File: config.mk
export PLATFORM = asap7
export DESIGN_NAME = lwc_do_sink
export DESIGN_NICKNAME = d
export VERILOG_FILES = /design/src/rtl/lwc_host_pkg.sv /design/src/rtl/lwc_sync_fifo.sv /design/src/rtl/lwc_do_sink.sv
export SDC_FILE = /design/constraint.sdc
export NUM_CORES = 1
export LEC_CHECK = 0
export BUFFER_PORTS_ARGS = -buffer_cell BUFx4_ASAP7_75t_R
export CORE_MARGIN = 1
export CORE_UTILIZATION = 60
export CORNER = TC
export DETAILED_ROUTE_END_ITERATION = 8
export PLACE_DENSITY = 0.89
export SETUP_SLACK_MARGIN = 10.0
export SYNTH_ARGS = -nofsm -noshare
export SYNTH_HDL_FRONTEND = slang
export SYNTH_SLANG_ARGS = --single-unit
File: constraint.sdc
# times in ps, capacitances in fF
create_clock -name clk -period 515 [get_ports clk]
set_clock_uncertainty 15 [all_clocks]
set_input_delay 103 -clock clk [delete_from_list [all_inputs] [get_ports clk]]
set_output_delay 103 -clock clk [all_outputs]
set_load 10 [all_outputs]
File: src/rtl/lwc_host_pkg.sv
// ============================================================================
// lwc_host_pkg : shared constants and helpers for the host-side DO sink
// Rev 1.0
// ============================================================================
`default_nettype none

package lwc_host_pkg;

    localparam int HDR_TYPE_MSB = 31;
    localparam int HDR_LEN_W    = 16;

    localparam logic [3:0] STAT_SUCCESS = 4'hE;
    localparam logic [3:0] STAT_FAILURE = 4'hF;

    localparam logic [0:0] S_HDR  = 1'b0;
    localparam logic [0:0] S_DATA = 1'b1;

    // Byte length rounded up to whole 32-bit words; 0xFFFF still fits in 15 bits.
    function automatic logic [14:0] hdr_words(input logic [HDR_LEN_W-1:0] len);
        logic [HDR_LEN_W:0] sum;
        sum = {1'b0, len} + 17'd3;
        return sum[HDR_LEN_W:2];
    endfunction

    function automatic logic is_status(input logic [3:0] typ);
        return (typ == STAT_SUCCESS) || (typ == STAT_FAILURE);
    endfunction

endpackage

`default_nettype wire

File: src/rtl/lwc_sync_fifo.sv
// ============================================================================
// lwc_sync_fifo : single-clock first-word fall-through FIFO with flush
// Rev 1.0
// ============================================================================
`default_nettype none

module lwc_sync_fifo #(
    parameter int WIDTH = 33,
    parameter int DEPTH = 16
) (
    input  logic             clk,
    input  logic             rst_n,
    input  logic             flush_i,
    input  logic             push_i,
    input  logic [WIDTH-1:0] din_i,
    input  logic             pop_i,
    output logic [WIDTH-1:0] dout_o,
    output logic             full_o,
    output logic             empty_o
);

    localparam int AW = $clog2(DEPTH);

    logic [WIDTH-1:0] mem_q [DEPTH];
    logic [AW-1:0]    wr_ptr_q;
    logic [AW-1:0]    rd_ptr_q;
    logic [AW:0]      count_q;

    logic do_push;
    logic do_pop;

    assign full_o  = (count_q == (AW+1)'(DEPTH));
    assign empty_o = (count_q == '0);
    assign do_push = push_i && !full_o;
    assign do_pop  = pop_i && !empty_o;

    // Head is forced to zero when empty so stale storage never leaks out.
    assign dout_o = empty_o ? '0 : mem_q[rd_ptr_q];

    always_ff @(posedge clk or negedge rst_n) begin
        if (!rst_n) begin
            wr_ptr_q <= '0;
            rd_ptr_q <= '0;
            count_q  <= '0;
        end else if (flush_i) begin
            wr_ptr_q <= '0;
            rd_ptr_q <= '0;
            count_q  <= '0;
        end else begin
            if (do_push) begin
                wr_ptr_q <= wr_ptr_q + AW'(1);
            end
            if (do_pop) begin
                rd_ptr_q <= rd_ptr_q + AW'(1);
            end
            case ({do_push, do_pop})
                2'b10:   count_q <= count_q + (AW+1)'(1);
                2'b01:   count_q <= count_q - (AW+1)'(1);
                default: count_q <= count_q;
            endcase
        end
    end

    always_ff @(posedge clk) begin
        if (do_push && !flush_i) begin
            mem_q[wr_ptr_q] <= din_i;
        end
    end

endmodule

`default_nettype wire

File: src/rtl/lwc_do_sink.sv
// ============================================================================
// lwc_do_sink : host receiver for the LWC DO stream; parses headers, buffers
//               payload words and reports the trailing status word
// Rev 1.0
// ============================================================================
`default_nettype none

module lwc_do_sink
    import lwc_host_pkg::*;
#(
    parameter int BUSW       = 32,
    parameter int FIFO_DEPTH = 16
) (
    input  logic            clk,
    input  logic            rst,
    input  logic            clear,
    input  logic [BUSW-1:0] do_data,
    input  logic            do_valid,
    input  logic            do_last,
    output logic            do_ready,
    output logic [BUSW-1:0] out_data,
    output logic            out_seg_last,
    output logic            out_valid,
    input  logic            out_ready,
    output logic            done,
    output logic            pass,
    output logic            proto_err,
    output logic [7:0]      seg_cnt
);

    logic [0:0]  state_q, state_d;
    logic [14:0] wcnt_q,  wcnt_d;
    logic        done_q,  done_d;
    logic        pass_q,  pass_d;
    logic        perr_q,  perr_d;
    logic [7:0]  seg_q,   seg_d;

    logic            fifo_full;
    logic            fifo_empty;
    logic            fifo_push;
    logic [BUSW:0]   fifo_dout;
    logic            accept;
    logic [3:0]      w_type;
    logic [14:0]     w_words;

    // Ready depends only on state and FIFO level; held low throughout reset.
    assign do_ready  = rst && ((state_q == S_HDR) ? 1'b1 : !fifo_full);
    assign accept    = do_valid && do_ready && !clear;
    assign fifo_push = accept && (state_q == S_DATA);

    assign w_type  = do_data[HDR_TYPE_MSB -: 4];
    assign w_words = hdr_words(do_data[HDR_LEN_W-1:0]);

    lwc_sync_fifo #(
        .WIDTH (BUSW + 1),
        .DEPTH (FIFO_DEPTH)
    ) u_fifo (
        .clk     (clk),
        .rst_n   (rst),
        .flush_i (clear),
        .push_i  (fifo_push),
        .din_i   ({(wcnt_q == 15'd1), do_data}),
        .pop_i   (out_ready),
        .dout_o  (fifo_dout),
        .full_o  (fifo_full),
        .empty_o (fifo_empty)
    );

    always_comb begin
        state_d = state_q;
        wcnt_d  = wcnt_q;
        done_d  = 1'b0;
        pass_d  = pass_q;
        perr_d  = perr_q;
        seg_d   = seg_q;

        if (clear) begin
            state_d = S_HDR;
            wcnt_d  = '0;
            pass_d  = 1'b0;
            perr_d  = 1'b0;
            seg_d   = '0;
        end else if (accept) begin
            if (state_q == S_HDR) begin
                if (is_status(w_type)) begin
                    done_d = 1'b1;
                    pass_d = (w_type == STAT_SUCCESS);
                    if (!do_last) begin
                        perr_d = 1'b1;
                    end
                end else begin
                    // A header flagged last is still a header; it is counted and parsed.
                    seg_d = seg_q + 8'd1;
                    if (do_last) begin
                        perr_d = 1'b1;
                    end
                    if (w_words != '0) begin
                        wcnt_d  = w_words;
                        state_d = S_DATA;
                    end
                end
            end else begin
                wcnt_d = wcnt_q - 15'd1;
                if (do_last) begin
                    perr_d = 1'b1;
                end
                if ((wcnt_q == 15'd1) || do_last) begin
                    state_d = S_HDR;
                end
            end
        end
    end

    always_ff @(posedge clk or negedge rst) begin
        if (!rst) begin
            state_q <= S_HDR;
            wcnt_q  <= '0;
            done_q  <= 1'b0;
            pass_q  <= 1'b0;
            perr_q  <= 1'b0;
            seg_q   <= '0;
        end else begin
            state_q <= state_d;
            wcnt_q  <= wcnt_d;
            done_q  <= done_d;
            pass_q  <= pass_d;
            perr_q  <= perr_d;
            seg_q   <= seg_d;
        end
    end

    assign out_data     = fifo_dout[BUSW-1:0];
    assign out_seg_last = fifo_dout[BUSW];
    assign out_valid    = !fifo_empty;
    assign done         = done_q;
    assign pass         = pass_q;
    assign proto_err    = perr_q;
    assign seg_cnt      = seg_q;

endmodule

`default_nettype wire

[After elaboration in Yosys (flattened, before gate mapping)]
Memory sizes are Yosys's and may differ from the RTL's.
Cells that the tools add are included.
Operators by class
  add/subtract/negate cells: 7
  eq/ne operators: 10
  muxes and demuxes: 39
  reductions and logical operators: 24
Operator list (count)
  $mux W15: 5
  $mux W33: 1
  $mux W8: 4
  $mux W1: 23
  $add A16 B2 Y17 const B: 1
  $mux W4: 4
  $eq A15 B1 Y1 const B: 1
  $reduce_bool A15 Y1: 1
  $sub A15 B1 Y15 const B: 1
  $pmux W5 S2: 1
  $reduce_and A3 Y1: 3
  $add A4 B1 Y4 const B: 2
  $add A8 B1 Y8 const B: 1
  $eq A4 B4 Y1 const B: 2
  $reduce_bool A2 Y1: 4
  $logic_and A1 B1 Y1: 7
  $reduce_bool A3 Y1: 2
  $add A5 B1 Y5 const B: 1
  $eq A5 B5 Y1 const B: 1
  $logic_not A5 Y1: 1
  $mux W5: 1
  $sub A5 B1 Y5 const B: 1
  $ne A2 B2 Y1 const B: 2
  $ne A4 B4 Y1 const B: 1
  6 further kinds: 9
Storage, ports and cells
  flip-flop bits (word level): 40
  RAM bits: 528
  output and inout port bits: 46
  memories kept: 1
Memories
  u_fifo.mem_q: words 16, bits a word 33, rd ports 1, clocked after Yosys merged registers in 0, write ports 1, RTL line lwc_sync_fifo.sv:24  | logic [WIDTH-1:0] mem_q [DEPTH];

[Depth between registers and ports, before layout]
Gate-level depths: netlist of the first run.
  word-level depth: 11
  mapped depth: 12
  gate-level depth less buffers: 10

[Hierarchy]
From an unflattened synthesis of the first run, not the netlist that was laid out.
Second synthesis, totals
  cell total of the unflattened synthesis: 3032
  area total of the unflattened synthesis: 399.186 um2
Modules (own cells, without submodules)
  lwc_sync_fifo: instances 1, cells each 2777, area an instance 365.696 um2
  lwc_do_sink: instances 1, cells each 255, area an instance 33.490 um2

[Worst setup path after synthesis of the first run]
OpenSTA, ideal clock, no wires.
  kind: register to register
  start point: register u_fifo.count_q[0]
  end point: register u_fifo.count_q[3]
  library setup time: 18.8 ps
  data arrival time: 388.2 ps
  setup slack: 93.0 ps
  cell stages (with the launch flop): 11
  buffers on the path: 1
  path through: DFFASRHQNx1 AND4x1 AOI21x1 AO21x1 BUFx2 FAx1 FAx1 NAND2x1 OAI22x1 XNOR2x2 AND2x2
On the way
  word-level cells in the longest chain between the ends: 11
  elaborated cells between the ends (all ways): 18
  classes of those cells: add/sub: 2; eq/ne: 3; mux: 3; reduce/logical: 10
Ends and longest elaborated chain
  start: declaration: RTL line lwc_sync_fifo.sv:27  | logic [AW:0] count_q;
  start signal: assignment: RTL line lwc_sync_fifo.sv:57  | 2'b10: count_q <= count_q + (AW+1)'(1);
  start signal: assignment: RTL line lwc_sync_fifo.sv:58  | 2'b01: count_q <= count_q - (AW+1)'(1);
  start signal: assignment: RTL line lwc_sync_fifo.sv:59  | default: count_q <= count_q;
  $eq A5 B5 Y1: RTL line lwc_sync_fifo.sv:32  | assign full_o = (count_q == (AW+1)'(DEPTH));
  $logic_not A1 Y1: RTL line lwc_sync_fifo.sv:34, lwc_do_sink.sv:47
  $mux W1: RTL line lwc_do_sink.sv:47  | assign do_ready = rst && ((state_q == S_HDR) ? 1'b1 : !fifo_full);
  $logic_and A1 B1 Y1: RTL line lwc_do_sink.sv:47
  $logic_and A1 B1 Y1 (2 in a row): RTL line lwc_do_sink.sv:48  | assign accept = do_valid && do_ready && !clear;
  $logic_and A1 B1 Y1: RTL line lwc_do_sink.sv:49  | assign fifo_push = accept && (state_q == S_DATA);
  $logic_and A1 B1 Y1: RTL line lwc_sync_fifo.sv:34  | assign do_push = push_i && !full_o;
  $eq A2 B1 Y1 or $eq A2 B2 Y1 (tied branches): RTL line lwc_sync_fifo.sv:56  | case ({do_push, do_pop})
  $pmux W5 S2: RTL line lwc_sync_fifo.sv:56
  $mux W5: RTL line lwc_sync_fifo.sv:45  | end else if (flush_i) begin
Parallel ways exist; a longest one is shown, timed or not.
A chain may end at the register's enable or synchronous reset.

[Worst setup path after layout of the first run]
  start point: register u_fifo.rd_ptr_q[1]
  end point: output port out_data[23]
On the way
  word-level cells in the longest chain between the ends: 2
Ends and longest elaborated chain
  start: declaration: RTL line lwc_sync_fifo.sv:26  | logic [AW-1:0] rd_ptr_q;
  start signal: assignment: RTL line lwc_sync_fifo.sv:54  | rd_ptr_q <= rd_ptr_q + AW'(1);
  $mem_v2 Z16 W33
  $mux W33: RTL line lwc_sync_fifo.sv:38  | assign dout_o = empty_o ? '0 : mem_q[rd_ptr_q];
  end: declaration: RTL line lwc_do_sink.sv:21  | output logic [BUSW-1:0] out_data,
No other way between the ends.

==> results of run 1 <==
[worst max-delay path: stages, from the launching register on]
cell and delay (ps):
DFFASRHQNx1 60, BUFx4f 32, BUFx16f 30, OA211x2 71
OR3x1 30, AND3x1 18, OA21x2 26, BUFx6f 23
[synthesized netlist by cell type, types with 4 or more instances]
cell and number:
AND5x1 8, AND4x1 12, AO32x1 8, XOR2x2 10
OA21x2 268, DFFHQNx1 528, OAI21x1 12, OA211x2 267
NAND2x1 506, BUFx6f 22, AO22x1 4, XNOR2x2 11
BUFx4f 5, AO21x1 315, DFFASRHQNx1 40, BUFx3 17
OR3x1 150, AO22x2 5, AND2x2 10, NOR2x1 310
BUFx2 246, AND3x1 95, AOI21x1 12, OR4x1 9
INVx1 306, OR5x1 8, AO21x2 4, OR2x2 4
[layer usage]
| metal | vias to the layer above | share of wire | GRT usage |
|---|---|---|---|
| M6 | 0 | 0.0014 | 0.0000804 |
| M5 | 8 | 0.021 | 0.0190 |
| M7 | - | 0 | 0.000145 |
| M1 | 10478 | - | - |
| M2 | 15000 | 0.32 | 0.309 |
| M3 | 2286 | 0.50 | 0.282 |
| M4 | 173 | 0.15 | 0.0246 |
[final cells by class]
class / instances / area (sq um) / area share
repair buffers: 192 / 30.1 / 0.0702
repair inverters: 1 / 0.0729 / 0.000170
clock inverters: 6 / 0.510 / 0.00119
multi-input cells: 2040 / 195 / 0.456
tie cells: 40 / 1.75 / 0.00409
inverters: 306 / 13.5 / 0.0316
clock buffers: 47 / 10.8 / 0.0252
well taps: 238 / 6.94 / 0.0162
flip-flops and latches: 568 / 169 / 0.395
[worst min-delay path by stage]
stage | from | end | depth (start not counted)
2_1_floorplan | u_fifo.mem_q[13][31]$_DFFE_PP_ | u_fifo.mem_q[13][31]$_DFFE_PP_ | 1
3_3_place_gp | u_fifo.mem_q[13][31]$_DFFE_PP_ | u_fifo.mem_q[13][31]$_DFFE_PP_ | 1
3_5_place_dp | u_fifo.mem_q[13][31]$_DFFE_PP_ | u_fifo.mem_q[13][31]$_DFFE_PP_ | 1
4_1_cts | clear | u_fifo.wr_ptr_q[1]$_DFFE_PN0P_ | 2
5_1_grt | clear | u_fifo.wr_ptr_q[1]$_DFFE_PN0P_ | 2
6_report | clear | u_fifo.wr_ptr_q[1]$_DFFE_PN0P_ | 2
[cell families after synthesis]
family | Yosys count | synth area share
AO/OA/AOI/OAI | 900 | 0.230
XOR/XNOR | 21 | 0.00840
adder cells (fa/ha/maj) | 2 | 0.00102
buffers and inverters | 597 | 0.0920
flip-flops | 568 | 0.422
other | 1 | 0.000109
AND/OR/NAND/NOR | 1117 | 0.247
[report_power, final]
group / internal [mW] / total [mW] / switching, mW
Clock: 0.433 / 0.875 / 0.442
Sequential: 1.41 / 1.48 / 0.0777
Combinational: 0.904 / 1.85 / 0.948
Total: 2.74 / 4.21 / 1.47
[registers in the layout (all words and copies together), names as in the netlist]
name and cells:
u_fifo.rd_ptr_q 4, u_fifo.count_q 5, seg_cnt 8, proto_err 1
done 1, u_fifo.wr_ptr_q 4, wcnt_q 15, state_q 1
u_fifo.mem_q 528, pass 1
[timing repair]
item / CTS / global route
endpoints found under the setup margin: 33 / 34
resized for setup: 213 / 10
gates cloned: 40 / 2
pin swaps: 15 / 5
setup buffers: 7 / 0
==> run_results.csv, run 1 <==
group,metric,value,unit
grt,grt_max_degree,135,
layout,most-common-layout-cells,"DFFHQNx1 (528), NAND2x1 (495), AO21x1 (315), NOR2x1 (310), INVx1 (303)",
synth,seq_area_frac_synth,0.422,
layout,instances_no_fill,3438,
routing,dr_wl_m4,1300,microns
critical_path,critPathKind,"register to primary output",
synth,syn_inst,3206,
layout,drive_above_1_share,0.263,
clocking,clk_latency,104,ps
run_status,violations,"negative setup slack",
timing,setup_tns,-521,ps
run,cap_violations,0,
synth,ys.flop_type,"DFFHQNx1",
floorplan,die_w,27.8,microns
floorplan,die_y,27.8,microns
floorplan,start_util,0.605,
placement,place_area,402,sq um
grt,grt_pass1_wl,13300,microns
timing,rsz0062_at_grt,"true",
critical_path,r2r-end,"u_fifo.mem_q[4][22]$_DFFE_PP_",
critical_path,cp-end-kind,"primary output",
clocking,cts_tree,"built",
routing,vias,27945,
synth,syn_area,401,sq um
critical_path,reg2regPathDepth,8,
timing,holdWs,14.0,ps
placement,dp_cells,3336,
placement,numPortBuffers,83,
pwr,finalPower,4.21,mW
synth,synthArstFlopShare,0.0704,
placement,place_congestion,0.552,
floorplan,rows,95,
routing,post-route-drc-count,0,
clocking,clk_path_buf_depth,3,
pwr,vdd_drop_max,4.55,mV
pwr,p_leak,421,nW
routing,m2Wirelength,2800,microns
grt,grt_pass1_vias,25346,
timing,min_period_over_period,1.06,
floorplan,dieArea,775,sq um
clocking,ctsHoldBuffers,0,
routing,routed_wl,8650,microns
floorplan,core-area,662,sq um
synth,avgSynthCellArea,0.125,sq um
synth,yosys_register_bits,568,
timing,drv_slew,0,
critical_path,cp.arrival,428,ps
routing,ant_nets,0,
layout,nFillCells,2837,
routing,viasPerCell,8.13,
synth,synth.top_cell.area_share,0.384,
synth,yosysWarnings,1,
clocking,htreeDepth,1,
timing,setup_viol,33,
placement,dp_hpwl,4640,microns
pwr,pwr_density_cell,9830,mW/mm^2
clocking,cts_root_buffer,"BUFx8",
clocking,numCtsBuffers,29,
timing,relSlewSlack,0.395,
timing,setup_ws,-31.4,ps
timing,min_period,546,ps
critical_path,crit_path_start,"u_fifo.rd_ptr_q[1]$_DFFE_PN0P_",
synth,yosysTopAreaCell,"DFFHQNx1",
critical_path,r2r_setup_slack,72,ps
layout,antennaDiodeCount,0,
routing,drtIter0Drc,722,
run_status,status,"finished, violations left",
critical_path,required,397,ps
synth,ys_types,39,
routing,wl_per_cell,2.51,microns
timing,hold_violations,0,
hold_path,hp-class,"primary input to register",
critical_path,crit_path_end,"out_data[23]",
critical_path,path_max_fanout,67,
layout,nets,3218,
clocking,clk_pin_slew,20,ps
layout,synthToLayoutAreaGrowth,6.83,%
grt,grt_usage,0.131,
critical_path,crit_path_start_kind,"register",
clocking,cts_sinks,568,
critical_path,worstReg2RegStart,"state_q$_DFFE_PN0P_",
floorplan,io_pins,84,
timing,tightest_slew,193,ps
synth,synth_area_leaders,"DFFHQNx1 (38%), NAND2x1 (11%), OA211x2 (7.8%)",
routing,routed-wl-m3,4350,microns
grt,grt.overflow.total,0,
placement,place_ws,62.0,ps
layout,post-route-util,0.647,
timing,maxClockFrequency,1.83,GHz
routing,firstDrtPassIters,4,
layout,design_area,428,sq um
layout,mostFrequentLayoutCell,"DFFHQNx1",
Note: power is estimated with default switching activity, not from simulation.
==> run 2: changes to the inputs <==
--- a/config.mk
+++ b/config.mk
@@ -12,6 +12,7 @@
 export DETAILED_ROUTE_END_ITERATION = 8
 export PLACE_DENSITY = 0.89
 export SETUP_SLACK_MARGIN = 10.0
+export SKIP_LAST_GASP = 1
 export SYNTH_ARGS = -nofsm -noshare
 export SYNTH_HDL_FRONTEND = slang
 export SYNTH_SLANG_ARGS = --single-unit
==> run_results.csv, run 2 (synthesis results as in run 1) <==
group,metric,value,unit
run_status,status,"finished, violations left",
run_status,violations,"negative setup slack",
critical_path,cp_top_family,"buffers and inverters",
floorplan,core-area,662,sq um
critical_path,required,397,ps
layout,antennaDiodeCount,0,
critical_path,crit_slowest_cell,"DFFASRHQNx1",
timing,hold_violations,0,
floorplan,rows,95,
pwr,p_comb_frac,0.438,
floorplan,die_w,27.8,microns
routing,firstDrtPassIters,4,
layout,instances_no_fill,3438,
clocking,clk_latency,105,ps
routing,ant_nets,0,
critical_path,r2r-end,"u_fifo.mem_q[4][17]$_DFFE_PP_",
floorplan,die_y,27.8,microns
floorplan,start_util,0.605,
critical_path,reg2regPathDepth,8,
grt,grt.overflow.total,0,
layout,drive_above_1_share,0.260,
timing,maxClockFrequency,1.89,GHz
pwr,p_sw_frac,0.349,
run,cap_violations,0,
pwr,finalPower,4.19,mW
timing,setup_viol,32,
layout,regMostFlops,"u_fifo.mem_q",
grt,grt_usage,0.131,
clocking,htreeDepth,1,
timing,drv_slew,0,
critical_path,worst_path_most_repeated_cell,"BUFx6f",
critical_path,critPathKind,"register to primary output",
critical_path,r2r_setup_slack,75,ps
pwr,p_leak,420,nW
clocking,cts_sinks,568,
critical_path,cp.arrival,411,ps
clocking,clk_path_buf_depth,3,
placement,place_ws,62.0,ps
hold_path,min_path_cells,2,
placement,dp_cells,3336,
critical_path,critical_path_buf_inv_count,4,
pwr,clkPwrFrac,0.209,
routing,post-route-drc-count,0,
critical_path,path_cells,"BUFx10 > BUFx6f > BUFx6f > OA211x2 > OR3x1 > AND3x1 > OA21x2 > BUFx4f",
timing,holdWs,14.3,ps
critical_path,crit_cells,8,
routing,wl_per_cell,2.51,microns
placement,place_congestion,0.552,
routing,viasPerCell,8.14,
timing,setup_ws,-13.8,ps
clocking,ctsHoldBuffers,0,
timing,min_period_over_period,1.03,
grt,grt_pass1_wl,13300,microns
critical_path,worstReg2RegStart,"state_q$_DFFE_PN0P_",
clocking,cts_root_buffer,"BUFx8",
clocking,numCtsBuffers,29,
placement,numPortBuffers,83,
critical_path,crit_path_start_kind,"register",
floorplan,io_pins,84,
critical_path,crit_path_max_incr_delay,62,ps
clocking,clk_pin_slew,19,ps
clocking,cts_tree,"built",
grt,grt_pass1_vias,25298,
timing,min_period,529,ps
hold_path,min_to,"u_fifo.wr_ptr_q[1]$_DFFE_PN0P_",
pwr,pwr_density_cell,9810,mW/mm^2
critical_path,path_max_fanout,18,
floorplan,dieArea,775,sq um
layout,synthToLayoutAreaGrowth,6.63,%
layout,most-common-layout-cells,"DFFHQNx1 (528), NAND2x1 (505), AO21x1 (315), NOR2x1 (310), INVx1 (303)",
routing,vias,27992,
hold_path,hp-class,"primary input to register",
routing,routed_wl,8640,microns
placement,dp_hpwl,4640,microns
grt,grt_max_degree,135,
timing,rsz0062_at_grt,"true",
pwr,p_switching,1.46,mW
pwr,p_int,2.73,mW
layout,mostFrequentLayoutCell,"DFFHQNx1",
timing,relSlewSlack,0.393,
hold_path,hp-start,"clear",
pwr,seqPwrFrac,0.354,
pwr,vdd_drop_max,4.55,mV
timing,tightest_slew,194,ps
layout,largest_reg_flops,528,
layout,nets,3218,
critical_path,cp-end-kind,"primary output",
routing,drtIter0Drc,757,
-- run 2: metal layers --
layer  GRT usage  vias to the layer above  wire [microns]
M1             -                    10478               -
M2         0.309                    15068            2820
M3         0.281                     2279            4340
M4        0.0246                      165            1300
M5        0.0187                        2             169
M6     0.0000804                        0               4
M7      0.000145                        -               0
-- run 2: worst max-delay path by stage --
| stage | start | endpoint |
|---|---|---|
| 2_1_floorplan | u_fifo.count_q[0]$_DFFE_PN0P_ | u_fifo.count_q[3]$_DFFE_PN0P_ |
| 3_3_place_gp | u_fifo.rd_ptr_q[1]$_DFFE_PN0P_ | out_data[13] |
| 3_5_place_dp | u_fifo.rd_ptr_q[1]$_DFFE_PN0P_ | out_data[13] |
| 4_1_cts | u_fifo.rd_ptr_q[0]$_DFFE_PN0P_ | out_data[28] |
| 5_1_grt | u_fifo.rd_ptr_q[0]$_DFFE_PN0P_ | out_data[29] |
| 6_report | u_fifo.rd_ptr_q[0]$_DFFE_PN0P_ | out_data[29] |
-- run 2: power groups by stage --
| stage | registers (mW) | logic (mW) | clock network, mW |
|---|---|---|---|
| 3_5_place_dp | 1.53 | 1.49 | 0 |
| 4_1_cts | 1.48 | 1.81 | 0.871 |
| 3_3_place_gp | 1.52 | 1.47 | 0 |
| 2_1_floorplan | 1.52 | 1.25 | 0 |
| 6_report | 1.48 | 1.84 | 0.875 |
| 5_1_grt | 1.48 | 1.88 | 0.906 |
-- run 2: cell type report --
class,instances,area [sq um]
multi-input combinational,2040,195
tie,40,1.75
inverter,306,13.5
timing repair buffer,192,29.9
tap,238,6.94
sequential,568,169
fill,2842,235
clock buffer,47,10.8
clock inverter,6,0.510
timing repair inverter,1,0.0729
-- run 2: worst register-to-register path, delay by kind of cell (launching register included) --
kind                   cells  stage delay [ps]
flip-flops                 1               99
buffers and inverters      2               90
AND/OR/NAND/NOR            4              176
AO/OA/AOI/OAI              2               43
-- run 2: per-stage QoR --
| step | TNS (ps) | cell area (sq um) | utilization |
|---|---|---|---|
| 2_1_floorplan | 0 | 403 | - |
| 3_3_place_gp | 0 | 402 | 0.607 |
| 3_5_place_dp | 0 | 402 | 0.607 |
| 4_1_cts | -155 | 427 | 0.644 |
| 5_1_grt | -617 | 427 | 0.646 |
| 6_report | -263 | 427 | 0.646 |
-- run 2: timing repair --
action | CTS | global route
setup buffers | 7 | 0
pin swaps | 14 | 7
resized for setup | 197 | 9
endpoints found under the setup margin | 33 | 34
gates cloned | 40 | 2
==> run 3: changes to the inputs <==
--- a/config.mk
+++ b/config.mk
@@ -7,10 +7,10 @@
 export LEC_CHECK = 0
 export BUFFER_PORTS_ARGS = -buffer_cell BUFx4_ASAP7_75t_R
 export CORE_MARGIN = 1
-export CORE_UTILIZATION = 60
+export CORE_UTILIZATION = 46
 export CORNER = TC
 export DETAILED_ROUTE_END_ITERATION = 8
-export PLACE_DENSITY = 0.89
+export PLACE_DENSITY = 0.74
 export SETUP_SLACK_MARGIN = 10.0
 export SKIP_LAST_GASP = 1
 export SYNTH_ARGS = -nofsm -noshare
==> constraint.sdc (replaced) <==
# times in ps, capacitances in fF
create_clock -name clk -period 515 [get_ports clk]
set_clock_uncertainty 15 [all_clocks]
set_input_delay 25.75 -clock clk [delete_from_list [all_inputs] [get_ports clk]]
set_output_delay 25.75 -clock clk [all_outputs]
set_load 10 [all_outputs]
==> run_results.csv, run 3 (synthesis results as in run 1) <==
group,metric,value,unit
timing,hold_violations,0,
routing,wl_per_cell,2.34,microns
timing,setup_ws,-6.05,ps
clocking,cts_sinks,568,
critical_path,critPathKind,"register to primary output",
clocking,cts_root_buffer,"BUFx8",
grt,m3_usage,0.188,
placement,numPortBuffers,83,
timing,drv_slew,0,
timing,setup_tns,-9.83,ps
grt,use_m4,0.0151,
routing,viasPerCell,7.66,
floorplan,die_y,31.5,microns
layout,synthToLayoutAreaGrowth,6.17,%
floorplan,core-area,868,sq um
timing,tightest_slew,240,ps
routing,post-route-drc-count,0,
routing,firstDrtPassIters,4,
clocking,clk_latency,103,ps
critical_path,worstReg2RegStart,"u_fifo.count_q[0]$_DFFE_PN0P_",
placement,place_congestion,0.539,
pwr,p_sw_frac,0.349,
pwr,p_switching,1.39,mW
routing,dr_wl_m4,934,microns
layout,most-common-layout-cells,"DFFHQNx1 (528), NAND2x1 (499), AO21x1 (315), NOR2x1 (310), INVx1 (303)",
routing,ant_nets,0,
routing,vias,27169,
critical_path,path_cells,"BUFx12 > BUFx12f > NAND2x1 > OA211x2 > OR3x1 > AND3x1 > OA21x2 > BUFx4",
placement,dp_hpwl,4610,microns
layout,nets,3294,
hold_path,hp-class,"primary input to register",
critical_path,crit_path_max_incr_delay,77,ps
grt,grt_pass1_wl,12500,microns
routing,drtIter0Drc,618,
pwr,pwr_density_cell,9330,mW/mm^2
run,cap_violations,0,
grt,grtUsagem2,0.257,
layout,largest_reg_flops,528,
run_status,status,"finished, violations left",
clocking,htreeDepth,1,
pwr,clkPwrFrac,0.242,
clocking,numCtsBuffers,29,
floorplan,dieArea,993,sq um
critical_path,crit_slowest_cell,"DFFASRHQNx1",
pwr,seqPwrFrac,0.373,
critical_path,r2r_setup_slack,72,ps
timing,min_period_over_period,1.01,
timing,rsz0062_at_grt,"true",
pwr,p_leak,402,nW
critical_path,r2r-end,"u_fifo.count_q[3]$_DFFE_PN0P_",
timing,holdWs,3.59,ps
critical_path,cp-end-kind,"primary output",
pwr,vdd_drop_max,4.18,mV
pwr,p_comb_frac,0.385,
clocking,clk_path_buf_depth,3,
clocking,clk_pin_slew,20,ps
floorplan,die_w,31.5,microns
critical_path,required,474,ps
grt,grt-busiest-layer,"M2",
hold_path,min_path_cells,5,
timing,relSlewSlack,0.251,
grt,grt_pass1_vias,23281,
hold_path,hp-start,"do_data[31]",
critical_path,critical_path_buf_inv_count,3,
routing,routed-wl-m3,3880,microns
critical_path,reg2regPathDepth,9,
critical_path,crit_path_start_kind,"register",
pwr,p_int,2.58,mW
grt,grt.overflow.total,0,
routing,routed_wl,8290,microns
critical_path,cp_top_family,"buffers and inverters",
run_status,violations,"negative setup slack",
timing,min_period,521,ps
layout,regMostFlops,"u_fifo.mem_q",
timing,maxClockFrequency,1.92,GHz
layout,mostFrequentLayoutCell,"DFFHQNx1",
routing,m2Wirelength,3390,microns
floorplan,rows,109,
grt,grt_max_degree,135,
floorplan,io_pins,84,
clocking,cts_tree,"built",
critical_path,cp.arrival,480,ps
hold_path,min_to,"done$_DFF_PN0_",
floorplan,start_util,0.462,
timing,setup_viol,2,
layout,antennaDiodeCount,0,
critical_path,path_max_fanout,74,
grt,grt_usage,0.0964,
layout,drive_above_1_share,0.279,
==> run 3: layout make-up <==
cell class                      instances  area (sq um)
Inverter                              306          13.5
Tap cell                              273          7.96
Sequential cell                       568           169
Multi-Input combinational cell       2040           195
Clock buffer                           46          12.4
Timing Repair inverter                  1        0.0875
Clock inverter                          5         0.612
Fill cell                            4164           442
Tie cell                               40          1.75
Timing Repair Buffer                  268          24.9
==> run 3: metal layers <==
metal	vias up	share of wire
M7	-	0
M6	0	0
M4	88	0.11
M3	1513	0.47
M1	10629	-
M5	0	0.011
M2	14939	0.41
==> run 3: how the worst max path moves through the flow <==
stage / from / endpoint / slack (ps) / cells after the start
after floorplan: u_fifo.count_q[0]$_DFFE_PN0P_ / u_fifo.count_q[3]$_DFFE_PN0P_ / 93 / 10
after global placement: u_fifo.count_q[0]$_DFFE_PN0P_ / u_fifo.count_q[3]$_DFFE_PN0P_ / 83 / 9
after detailed placement: u_fifo.count_q[0]$_DFFE_PN0P_ / u_fifo.count_q[3]$_DFFE_PN0P_ / 78 / 9
after CTS: u_fifo.rd_ptr_q[1]$_DFFE_PN0P_ / out_data[18] / 9 / 7
after global routing: u_fifo.rd_ptr_q[0]$_DFFE_PN0P_ / out_data[12] / -0.08 / 8
final: u_fifo.rd_ptr_q[0]$_DFFE_PN0P_ / out_data[12] / -6 / 8
==> run 3: worst reg2reg max path: stages, from the launching register on <==
cell and delay, ps:
DFFASRHQNx1 78, AND4x1 54, AOI21x1 39, AO21x1 47, FAx1 52, FAx1 48, NAND2x1 28, OAI22x1 16
XNOR2x2 31, AND2x2 20
==> run 3: timing repair <==
action	in CTS	in global routing
hold buffers	130	0
endpoints found under the hold margin	583	0
setup buffers	0	4
endpoints found under the setup margin	1	29
pin swaps	0	8
resized for setup	0	22
gates cloned	0	3
==> run 3: power groups by stage <==
| stage | sequential [mW] | combinational, mW | clock (mW) |
|---|---|---|---|
| 4_1_cts | 1.48 | 1.52 | 0.966 |
| 3_3_place_gp | 1.52 | 1.50 | 0 |
| 6_report | 1.48 | 1.53 | 0.961 |
| 2_1_floorplan | 1.52 | 1.25 | 0 |
| 5_1_grt | 1.48 | 1.59 | 1.00 |
| 3_5_place_dp | 1.52 | 1.50 | 0 |
==> run 3: through the flow <==
stage | power, mW | util | std cells | instance area [sq um] | setup slack, ps
3_5_place_dp | 3.03 | 0.463 | 3359 | 402 | 77.5
3_3_place_gp | 3.02 | 0.463 | 3359 | 402 | 82.6
6_report | 3.97 | 0.490 | 3547 | 426 | -6.05
4_1_cts | 3.97 | 0.489 | 3540 | 424 | 9.32
2_1_floorplan | 2.77 | - | 3245 | 403 | 93.0
5_1_grt | 4.07 | 0.490 | 3547 | 426 | -0.0778
